$ cat src/rtl/sd_iosync_p_buf.sv
// Receive-clock half of a four-phase req/ack clock-domain crossing. Incoming words land in an
// elastic buffer, so the sender keeps handshaking while the downstream srdy/drdy port stalls.
module sd_iosync_p_buf #(
    parameter int width       = 8,
    parameter int depth       = 4,
    parameter int sync_stages = 2
) (
    input  logic                      clk,
    input  logic                      reset,
    input  logic                      s_req,
    output logic                      s_ack,
    input  logic [width-1:0]          s_data,
    output logic                      p_srdy,
    input  logic                      p_drdy,
    output logic [width-1:0]          p_data,
    output logic [$clog2(depth):0]    p_usage
);

    localparam int asz          = $clog2(depth);
    localparam int send_ack_bit = 1;

    typedef enum logic [1:0] {
        WAIT_REQ = 2'b01,
        SEND_ACK = 2'b10
    } state_t;

    logic [sync_stages-1:0] hgff_sync_q;
    logic                   req_s;
    state_t                 state_q, state_d;
    logic [asz:0]           wr_ptr_q, wr_ptr_d;
    logic [asz:0]           rd_ptr_q, rd_ptr_d;
    logic [width-1:0]       mem [depth];
    logic                   load;
    logic                   pop;
    logic                   empty;
    logic                   full;

    // s_req is asynchronous to clk; only the last stage of the chain may feed logic.
    // NOTE: clocked state uses non-blocking (<=) so every flop samples pre-edge values.
    always_ff @(posedge clk or negedge reset) begin
        if (!reset) begin
            hgff_sync_q <= '0;
        end else begin
            hgff_sync_q <= {hgff_sync_q[sync_stages-2:0], s_req};
        end
    end

    assign req_s = hgff_sync_q[sync_stages-1];

    assign empty = (wr_ptr_q == rd_ptr_q);
    assign full  = (wr_ptr_q[asz-1:0] == rd_ptr_q[asz-1:0]) &&
                   (wr_ptr_q[asz] != rd_ptr_q[asz]);

    // NOTE: every output of a combinational block gets a default first, so no path infers a latch.
    always_comb begin
        state_d = state_q;
        load    = 1'b0;
        case (state_q)
            WAIT_REQ: begin
                if (req_s && !full) begin
                    load    = 1'b1;
                    state_d = SEND_ACK;
                end
            end
            SEND_ACK: begin
                if (!req_s) begin
                    state_d = WAIT_REQ;
                end
            end
            default: state_d = WAIT_REQ;
        endcase
    end

    assign pop      = !empty && p_drdy;
    assign wr_ptr_d = wr_ptr_q + (asz+1)'(load);
    assign rd_ptr_d = rd_ptr_q + (asz+1)'(pop);

    always_ff @(posedge clk or negedge reset) begin
        if (!reset) begin
            state_q  <= WAIT_REQ;
            wr_ptr_q <= '0;
            rd_ptr_q <= '0;
        end else begin
            state_q  <= state_d;
            wr_ptr_q <= wr_ptr_d;
            rd_ptr_q <= rd_ptr_d;
        end
    end

    // NOTE: the buffer RAM is deliberately not reset; the pointers alone define which entries are valid.
    always_ff @(posedge clk) begin
        if (load) begin
            mem[wr_ptr_q[asz-1:0]] <= s_data;
        end
    end

    // s_ack comes straight from a state flop so the sending domain never sees a glitch.
    assign s_ack   = state_q[send_ack_bit];
    assign p_srdy  = !empty;
    assign p_data  = mem[rd_ptr_q[asz-1:0]];
    assign p_usage = wr_ptr_q - rd_ptr_q;

endmodule
$ cat config.mk
export PLATFORM = ihp-sg13g2
export DESIGN_NAME = sd_iosync_p_buf
export DESIGN_NICKNAME = d
export VERILOG_FILES = /design/src/rtl/sd_iosync_p_buf.sv
export SDC_FILE = /design/constraint.sdc
export NUM_CORES = 1
export LEC_CHECK = 0
export ABC_CLOCK_PERIOD_IN_PS = 1150
export BUFFER_PORTS_ARGS = -buffer_cell sg13g2_buf_2
export CAP_MARGIN = 30
export CORE_MARGIN = 24
export CORE_UTILIZATION = 57
export DETAILED_ROUTE_END_ITERATION = 16
export PLACE_DENSITY = 0.8
export SYNTH_ARGS = -nofsm -noshare
export SYNTH_HDL_FRONTEND = slang
export SYNTH_SLANG_ARGS = --single-unit
$ cat constraint.sdc
create_clock -name clk -period 1.15 [get_ports clk]
set_input_delay 0.115 -clock clk [delete_from_list [all_inputs] [get_ports clk]]
set_output_delay 0.115 -clock clk [all_outputs]
set_load 0.03 [all_outputs]
Word level (Yosys, flattened, before mapping)
Memories as Yosys holds them, arrays and structs flattened.
Cells that the tools add are included.
- reduce and logical (&&, ||, !) cells: 6
- equality and inequality tests: 7
- multiplexer cells: 7
- add/sub/neg operators: 3
- operators by type and width (kind ; number):
    $add A3 B1 Y3 ; 2
    $mux W1 ; 4
    $mux W2 ; 2
    $ne A2 B2 Y1 const B ; 2
    $pmux W2 S2 ; 1
    $eq A3 B3 Y1 ; 1
    $logic_and A1 B1 Y1 ; 3
    $sub A3 B3 Y3 ; 1
    $eq A2 B1 Y1 const B ; 1
    $eq A2 B2 Y1 ; 1
    $eq A2 B2 Y1 const B ; 1
    $logic_not A1 Y1 ; 2
    $reduce_and A2 Y1 ; 1
    $ne A1 B1 Y1 ; 1
- output and inout bits: 13
- flip-flop bits (word level): 10
- memories: 1
- word-level logic and storage cells: 28
- bits in writable memories: 32
- memory list (name ; words ; width ; read ports ; clocked after Yosys merged registers in ; write ports ; RTL line ; RTL):
    mem ; 4 ; 8 ; 1 ; 0 ; 1 ; 32 ; logic [width-1:0] mem [depth];

Logic depth before layout (Yosys ltp)
Gate-level depths: netlist of run 1.
- depth in word-level cells: 8
- mapped depth: 7

Worst setup path after synthesis of run 1
No wires, ideal clock.
- path kind: reg-to-reg
- start point: reg rd_ptr_q[0]
- end point: reg rd_ptr_q[2]
- clock period less this slack: 1.043 ns
- cell stages (with the launch flop): 6
- required time: 1.022 ns
- setup time: 0.128 ns
- data arrival time: 0.914 ns
- setup slack: 0.107 ns
- cells stage by stage: dfrbpq_1 > buf_8 > xnor2_1 > nand3_1 > nand4_1 > xnor2_1
- word-level cells in the longest chain between the ends: 4
- RTL lines (item ; RTL line ; RTL):
    start: declaration ; 31 ; logic [asz:0] rd_ptr_q, rd_ptr_d;
    start signal: assignment ; 86 ; rd_ptr_q <= rd_ptr_d;
    $eq A3 B3 Y1 ; 50 ; assign empty = (wr_ptr_q == rd_ptr_q);
    $logic_not A1 Y1 ; n/a ;
    net p_srdy ; 13 ; output logic p_srdy,
    $logic_and A1 B1 Y1 ; 74 ; assign pop = !empty && p_drdy;
    $add A3 B1 Y3 ; 76 ; assign rd_ptr_d = rd_ptr_q + (asz+1)'(pop);
    net rd_ptr_d[2] ; 31 ;
The timed path passes the listed nets, and every way through them passes these cells.
A chain may end at the register's enable or synchronous reset.

Worst setup path after layout of run 1
- start point: reg wr_ptr_q[1]
- end point: mem mem[1][1]
- word-level cells in the longest chain between the ends: 8
- RTL lines (item ; RTL line ; RTL):
    start: declaration ; 30 ; logic [asz:0] wr_ptr_q, wr_ptr_d;
    start signal: assignment ; 85 ; wr_ptr_q <= wr_ptr_d;
    $eq A2 B2 Y1 ; 51 ; assign full = (wr_ptr_q[asz-1:0] == rd_ptr_q[asz-1:0]) &&
    $logic_and A1 B1 Y1 ; 51 ;
    $logic_not A1 Y1 ; 60 ; if (req_s && !full) begin
    $logic_and A1 B1 Y1 ; 60 ;
    $mux W1 ; 60 ;
    $mux W1 ; 58 ; case (state_q)
    $mux W1 ; 92 ; if (load) begin
    $mux W1 (not written as such) ; 93 ; mem[wr_ptr_q[asz-1:0]] <= s_data;
    end: declaration ; 32 ;
Parallel ways exist; a longest one is shown, timed or not.

==> impl_metrics.tcl, run 1 <==
set metrics [dict create \
    antenna_found_initial 0 \
    drt.antenna.violating_nets 0 \
    syn_area_per_cell_sq_um 27.33 \
    syn_area_sq_um 3471 \
    drc 0 \
    end_kind "register" \
    coreArea_sq_um 5585 \
    h-tree-depth 3 \
    min_period_over_period 1.025 \
    cts_buffer_depth 2 \
    yosysWarnings 1 \
    grt_max_degree 9 \
    cts_tree "built" \
    final.fill_count 230 \
    firstDrtPassIters 4 \
    post_dp_cell_area_sq_um 3917 \
    outcome "finished, violations left" \
    cts_num_sinks 42 \
    crit_arrival_ns 1.28 \
    wl_mm 5.751 \
    dieHeight_um 126.0 \
    diodes 0 \
    setup_ws_ns -0.02892 \
    path_clk_slew_ns 0.04 \
    gp_congestion 0.4912 \
    fp.dieW_um 126.0 \
    rsz0062_at_grt "true" \
    start_util 0.6215 \
    r2r_end "mem[1][1]$_DFFE_PP_" \
    period_minus_slack_ns 1.179 \
    syn_inst 127 \
    max_freq_mhz 848.2 \
    core.rowCount 19 \
    grt_pass1_wl_mm 8.539 \
    final_area_sq_um 4246 \
    path_max_fanout 8 \
    r2r_cells 6 \
    synthDistinctLibCells 22 \
    cts_buffers 9 \
    final_hold_viol_count 0 \
    finalNetCount 221 \
    route.vias.total 1217 \
    hpwl_mm 4.039 \
    crit_start "wr_ptr_q[1]$_DFF_PN0_" \
    drv_slew 0 \
    vias_per_cell 5.714 \
    violations "negative setup slack" \
    startpoint_type "register" \
    drt_iter0_markers 95 \
    clock_latency_ns 0.22 \
    timing.rr.start "wr_ptr_q[1]$_DFF_PN0_" \
    slew_headroom 0.9102 \
    hold_path.class "in -> async" \
    n_tap_cell 0 \
    worst-r2r-setup-slack_ns -0.03 \
    grt_pass1_vias 1283 \
    syn_to_final_growth_pct 22.32 \
    gr-total-overflow 0 \
    setup_violations 16 \
    synth_seq_cells 42 \
    fanout_violations 0 \
    maxCapViolations 0 \
    worstMarginPinSlew_ns 0.2251 \
    crit_type "reg -> reg" \
    drive_above_1_share 0.2441 \
    ys_seq_area_frac 0.5928 \
    crit_end "mem[1][1]$_DFFE_PP_" \
    wl_per_cell_um 27.00 \
    dieArea_sq_um 15880 \
    fin_skew_ns 0.006164 \
    cts_root_buf "buf_4" \
    crit_required_ns 1.25 \
    grt_use_total 0.04995 \
    pin_count 25 \
    portBuffers 24 \
]
[worst min-delay path by stage]
stage / from / slack (ns) / end
after floorplan: s_req / 0.15 / hgff_sync_q[0]$_DFF_PN0_
after global placement: hgff_sync_q[0]$_DFF_PN0_ / 0.19 / hgff_sync_q[1]$_DFF_PN0_
after detailed placement: hgff_sync_q[0]$_DFF_PN0_ / 0.19 / hgff_sync_q[1]$_DFF_PN0_
after CTS: reset / 0.06 / hgff_sync_q[0]$_DFF_PN0_
after global routing: reset / 0.05 / hgff_sync_q[0]$_DFF_PN0_
final: reset / 0.07 / hgff_sync_q[0]$_DFF_PN0_
[Yosys cell counts, drive strengths merged]
| master | number | area share |
|---|---|---|
| dfrbpq | 42 | 0.59 |
| mux2 | 32 | 0.17 |
| xnor2 | 10 | 0.042 |
| buf | 8 | 0.038 |
| mux4 | 8 | 0.088 |
| nand3 | 5 | 0.013 |
| nor2 | 3 | 0.0063 |
| a21oi | 2 | 0.0052 |
| and2 | 2 | 0.0052 |
| and4 | 2 | 0.0084 |
| inv | 2 | 0.0031 |
| nand2 | 2 | 0.0042 |
| nand4 | 2 | 0.0063 |
| nor2b | 2 | 0.0052 |
| nand2b | 1 | 0.0026 |
| nand3b | 1 | 0.0037 |
| nor4 | 1 | 0.0031 |
| tiehi | 1 | 0.0021 |
| xor2 | 1 | 0.0042 |
[layout make-up]
class                      instances  area (sq um)  share of cell area
sequential                        42          2065              0.4863
inverter                           2         12.70            0.002991
clock inverter                     6         32.66            0.007692
timing repair buffer              48         486.3              0.1145
tie                               32         232.2             0.05470
multi-input combinational         74          1286              0.3030
clock buffer                       9         130.6             0.03077
[layout by cell type (no fill, tap or decap), types with 5 or more instances in the layout]
cell,n
dfrbpq_1,38
tiehi,32
nand3_1,5
buf_1,12
buf_2,28
mux2_1,32
buf_4,13
inv_1,7
mux4_1,8
xnor2_1,10
[registers in the layout (all words and copies together), names as in the netlist]
| signal | cells |
|---|---|
| rd_ptr_q | 3 |
| state_q | 2 |
| hgff_sync_q | 2 |
| mem | 32 |
| wr_ptr_q | 3 |
[stage by stage]
stage	utilization	setup WS [ns]	TNS, ns	instances	hold WS [ns]
3_3_place_gp	0.7014	0.01614	0	188	0.1875
2_1_floorplan	-	0.1073	0	158	0.1472
6_report	0.7602	-0.02892	-0.1475	213	0.06854
4_1_cts	0.7414	0.0008143	0	206	0.06224
3_5_place_dp	0.7014	-0.03642	-0.2125	188	0.1902
5_1_grt	0.7602	-0.05976	-1.255	213	0.04813
[kinds of logic after synthesis]
| family | share of synthesized area |
|---|---|
| XOR/XNOR | 0.04600 |
| AND/OR/NAND/NOR | 0.05802 |
| AO/OA/AOI/OAI | 0.005227 |
| buffers and inverters | 0.04077 |
| flip-flops | 0.5928 |
| other | 0.002091 |
| multiplexers | 0.2551 |
[timing repair]
action / CTS / global route
gates resized for setup: 7 / 13
endpoints found under the setup margin: 18 / 43
pin swaps: 1 / 6
setup buffers: 2 / 7
endpoints found under the hold margin: 1 / 0
hold buffers: 1 / 0
[worst max-delay path, cell delays in order (launching register included)]
cell and delay [ns]:
dfrbpq_2 0.21, xnor2_1 0.15, nand3b_1 0.21, buf_2 0.14, and4_1 0.10, buf_8 0.10
mux2_1 0.14
[metal layers]
layer	track usage	up-vias	wire [um]
Metal1	-	633	-
Metal2	0.1303	559	3353
Metal3	0.07574	25	2326
Metal4	0	0	71
Metal5	0	-	0
Power of run 1 is not shown: default switching activity piles up to over one toggle a cycle in this logic, so the estimate is an artifact.
==> run 2: changes to the inputs <==
==> config.mk (replaced) <==
export PLATFORM = ihp-sg13g2
export DESIGN_NAME = sd_iosync_p_buf
export DESIGN_NICKNAME = d
export VERILOG_FILES = /design/src/rtl/sd_iosync_p_buf.sv
export SDC_FILE = /design/constraint.sdc
export NUM_CORES = 1
export LEC_CHECK = 0
export ABC_CLOCK_PERIOD_IN_PS = 1000
export BUFFER_PORTS_ARGS = -buffer_cell sg13g2_buf_2
export CAP_MARGIN = 30
export CORE_ASPECT_RATIO = 0.6
export CORE_MARGIN = 24
export CORE_UTILIZATION = 51
export DETAILED_ROUTE_END_ITERATION = 16
export PLACE_DENSITY = 0.76
export SYNTH_ARGS = -nofsm -noshare
export SYNTH_HDL_FRONTEND = slang
export SYNTH_SLANG_ARGS = --single-unit
==> constraint.sdc (replaced) <==
create_clock -name clk -period 1 [get_ports clk]
set_input_delay 0.1 -clock clk [delete_from_list [all_inputs] [get_ports clk]]
set_output_delay 0.1 -clock clk [all_outputs]
set_load 0.03 [all_outputs]
==> impl_metrics.tcl, run 2 (synthesis results as in run 1) <==
set metrics [dict create \
    grt_max_degree 9 \
    clock_latency_ns 0.23 \
    gp_congestion 0.4850 \
    wl_mm 6.202 \
    dieArea_sq_um 17290 \
    grt_pass1_wl_mm 9.072 \
    path_max_fanout 8 \
    worstMarginPinSlew_ns 0.2245 \
    crit_required_ns 1.11 \
    syn_to_final_growth_pct 29.38 \
    h-tree-depth 3 \
    diodes 0 \
    fin_tns_setup_ns -4.409 \
    mostFrequentLayoutCell "dfrbpq_1" \
    fp.dieW_um 154.5 \
    period_minus_slack_ns 1.160 \
    largest_reg_flops 32 \
    coreArea_sq_um 6416 \
    hold_path.class "in -> async" \
    min_period_over_period 1.160 \
    fin_skew_ns 0.009499 \
    crit_arrival_ns 1.27 \
    pin_count 25 \
    slew_headroom 0.9105 \
    dieHeight_um 111.9 \
    startpoint_type "register" \
    start_util 0.5410 \
    drc 0 \
    outcome "finished, violations left" \
    preCtsSetupSlack_ns -0.03211 \
    cts_root_buf "buf_4" \
    core.rowCount 16 \
    post-route-util 0.6999 \
    cts_buffer_depth 2 \
    fanout_violations 0 \
    firstDrtPassIters 4 \
    setup_violations 49 \
    drt.antenna.violating_nets 0 \
    path_clk_slew_ns 0.05 \
    portBuffers 24 \
    drt_iter0_markers 82 \
    fin_cells 223 \
    maxCapViolations 0 \
    vias_per_cell 5.507 \
    hpwl_mm 4.292 \
    rsz0062_at_grt "true" \
    grt_pass1_vias 1306 \
    antenna_found_initial 0 \
    final_hold_viol_count 0 \
    n_tap_cell 0 \
    setup_ws_ns -0.1603 \
    cts_buffers 9 \
    end_kind "register" \
    wl_per_cell_um 27.81 \
    grt_use_total 0.04820 \
    crit_type "reg -> reg" \
    drive_above_1_share 0.2691 \
    gr-total-overflow 0 \
    finalNetCount 230 \
    cts_num_sinks 42 \
    drv_slew 0 \
    cts_tree "built" \
    violations "negative setup slack" \
    final_cell_mix "36 x dfrbpq_1, 32 x mux2_1, 32 x tiehi, 21 x buf_4, 20 x buf_2" \
    max_freq_mhz 861.9 \
    dp.cells 199 \
    route.vias.total 1228 \
]
## run 2: cell count changes in the layout (fill, tap and decap cells not counted), sizes merged
cell  before  now
buf       56   66
## run 2: through the flow
stage	hold WS (ns)	cell area (sq um)
after floorplan	0.1322	3700
after global placement	0.1845	4041
after detailed placement	0.1845	4041
after CTS	0.05392	4287
after global routing	0.04382	4491
final	0.06597	4491
## run 2: path summary, 6_finish.rpt
check / slack [ns] / start / cells after the start / to
worst max register to register: -0.16 / wr_ptr_q[2]$_DFF_PN0_ / 6 / mem[0][0]$_DFFE_PP_
worst max-delay path: -0.16 / wr_ptr_q[2]$_DFF_PN0_ / 6 / mem[0][0]$_DFFE_PP_
min in group clk: 0.08 / p_drdy / 3 / rd_ptr_q[1]$_DFF_PN0_
worst min-delay path: 0.07 / reset / 1 / wr_ptr_q[2]$_DFF_PN0_
max in group asynchronous: 0.64 / reset / 2 / state_q[0]$_DFFE_PN1P_
worst min register to register: 0.20 / hgff_sync_q[0]$_DFF_PN0_ / 0 / hgff_sync_q[1]$_DFF_PN0_
## run 2: critical path: stages, from the launching register on
cell and delay [ns]:
dfrbpq_2 0.20, xnor2_1 0.15, nand3b_1 0.14, buf_4 0.12
and4_1 0.16, buf_8 0.11, mux2_1 0.16
## run 2: layout make-up
type / count / area (sq um)
fillers: 264 / 1925
tie cells: 32 / 232.2
inverters: 2 / 10.89
multi-input cells: 74 / 1277
clock buffers: 10 / 137.9
repair buffers: 57 / 731.2
clock inverters: 6 / 32.66
flip-flops and latches: 42 / 2068
## run 2: routing by layer
metal,up-vias,wire length [um],global-route usage
Metal2,550,3674,0.1313
Metal1,663,-,-
Metal3,15,2444,0.06943
Metal4,0,84,0
Metal5,-,0,0
## run 2: timing repair
item                       CTS  global route
gates cloned                 0             0
setup buffers                2             6
setup endpoints to repair   43            50
resized for setup           11            23
hold endpoints to repair     1             0
pin swaps                    2             7
hold buffers                 1             0
Power of run 2 is left out for the same reason.
==> run 3: changes to the inputs <==
==> config.mk (replaced) <==
export PLATFORM = ihp-sg13g2
export DESIGN_NAME = sd_iosync_p_buf
export DESIGN_NICKNAME = d
export VERILOG_FILES = /design/src/rtl/sd_iosync_p_buf.sv
export SDC_FILE = /design/constraint.sdc
export NUM_CORES = 1
export LEC_CHECK = 0
export ABC_CLOCK_PERIOD_IN_PS = 1290
export BUFFER_PORTS_ARGS = -buffer_cell sg13g2_buf_2
export CAP_MARGIN = 30
export CORE_MARGIN = 24
export CORE_UTILIZATION = 57
export DETAILED_ROUTE_END_ITERATION = 16
export PLACE_DENSITY = 0.79
export SYNTH_ARGS = -nofsm -noshare
export SYNTH_HDL_FRONTEND = slang
export SYNTH_SLANG_ARGS = --single-unit
==> constraint.sdc (replaced) <==
create_clock -name clk -period 1.29 [get_ports clk]
set_input_delay 0.129 -clock clk [delete_from_list [all_inputs] [get_ports clk]]
set_output_delay 0.129 -clock clk [all_outputs]
set_load 0.03 [all_outputs]
==> impl_metrics.tcl, run 3 (synthesis results as in run 1) <==
set metrics [dict create \
    max_freq_mhz 811.9 \
    pin_count 25 \
    grt_pass1_wl_mm 8.373 \
    n_tap_cell 0 \
    crit_required_ns 1.39 \
    finalNetCount 212 \
    fin_skew_ns 0.005674 \
    wl_metal3_mm 2.223 \
    setup_violations 0 \
    drt_iter0_markers 99 \
    diodes 0 \
    fin_cells 204 \
    end_kind "register" \
    gp_congestion 0.4996 \
    path_max_fanout 8 \
    final_cell_mix "42 x dfrbpq_1, 32 x mux2_1, 32 x tiehi, 30 x buf_2, 11 x buf_4" \
    cts_buffers 9 \
    fp.dieW_um 126.0 \
    wl_metal4_um 150 \
    min_period_over_period 0.9548 \
    startpoint_type "register" \
    drv_slew 0 \
    grt_max_degree 9 \
    route.vias.total 1168 \
    worstMarginPinSlew_ns 0.2376 \
    hpwl_mm 3.901 \
    dieArea_sq_um 15880 \
    outcome "completed" \
    final_hold_viol_count 0 \
    fanout_violations 0 \
    mostFrequentLayoutCell "dfrbpq_1" \
    clock_latency_ns 0.22 \
    firstDrtPassIters 4 \
    cts_buffer_depth 2 \
    drt.antenna.violating_nets 0 \
    drc 0 \
    metal2_length_mm 2.888 \
    core.rowCount 19 \
    maxCapViolations 0 \
    wl_per_cell_um 25.79 \
    antenna_found_initial 0 \
    crit_arrival_ns 1.33 \
    max_stage_delay_ns 0.21 \
    crit_type "reg -> reg" \
    slew_headroom 0.9053 \
    cts_tree "built" \
    dieHeight_um 126.0 \
    crit_slowest_cell "dfrbpq_1" \
    portBuffers 24 \
    vias_per_cell 5.725 \
    grt_use_total 0.05001 \
    cts_num_sinks 42 \
    dp.cells 186 \
    hold_path.class "in -> async" \
    start_util 0.6215 \
    drive_above_1_share 0.2010 \
    coreArea_sq_um 5585 \
    path_cells "xnor2_1 -> nand3b_1 -> buf_2 -> and4_1 -> buf_4 -> mux2_1" \
    syn_to_final_growth_pct 17.83 \
    cts_root_buf "buf_4" \
    grt_pass1_vias 1274 \
    path_clk_slew_ns 0.04 \
    wl_mm 5.262 \
    largest_reg_flops 32 \
    period_minus_slack_ns 1.232 \
    h-tree-depth 3 \
    gr-total-overflow 0 \
]
## run 3: per-stage QoR
step / area [sq um] / util / setup TNS, ns / setup slack [ns] / hold slack (ns)
2_1_floorplan: 3696 / - / 0 / 0.2473 / 0.1612
3_3_place_gp: 3877 / 0.6943 / 0 / 0.1488 / 0.1881
3_5_place_dp: 3877 / 0.6943 / 0 / 0.07817 / 0.1899
4_1_cts: 4059 / 0.7268 / 0 / 0.05062 / 0.06977
5_1_grt: 4090 / 0.7323 / -0.04179 / -0.01227 / 0.04997
6_report: 4090 / 0.7323 / 0 / 0.05834 / 0.07968
## run 3: timing repair
action	in CTS	in global routing
endpoints found under the setup margin	1	39
setup buffers	0	2
resized for setup	1	4
hold buffers	1	0
endpoints found under the hold margin	1	0
## run 3: area by class of cell
cell class                      count  area, sq um
Clock inverter                      6        32.66
Sequential cell                    42         2058
Tie cell                           32        232.2
Fill cell                         240         1495
Clock buffer                        9        130.6
Timing Repair Buffer               39        361.1
Multi-Input combinational cell     74         1265
Inverter                            2        10.89
## run 3: final timing paths
path / start / to / slack [ns] / cells past startpoint
max reg2reg: wr_ptr_q[2]$_DFF_PN0_ / mem[1][6]$_DFFE_PP_ / 0.06 / 6
max: wr_ptr_q[2]$_DFF_PN0_ / mem[1][6]$_DFFE_PP_ / 0.06 / 6
min reg2reg: hgff_sync_q[0]$_DFF_PN0_ / hgff_sync_q[1]$_DFF_PN0_ / 0.20 / 0
min in group clk: p_drdy / rd_ptr_q[0]$_DFF_PN0_ / 0.11 / 3
min: reset / hgff_sync_q[0]$_DFF_PN0_ / 0.08 / 1
max in group asynchronous: reset / rd_ptr_q[2]$_DFF_PN0_ / 0.92 / 2
## run 3: metal layers
layer | up-vias | share of wire | GRT usage
Metal5 | - | 0 | 0
Metal4 | 0 | 0.029 | 0
Metal3 | 30 | 0.42 | 0.07642
Metal2 | 524 | 0.55 | 0.1298
Metal1 | 614 | - | -
## run 3: critical path, delay by kind of cell, from the launching register on
family | cells | cell delay [ns]
simple gates | 2 | 0.30
mux | 1 | 0.18
buf+inv | 2 | 0.26
xor+xnor | 1 | 0.16
flops | 1 | 0.21
Power of run 3 is left out for the same reason.
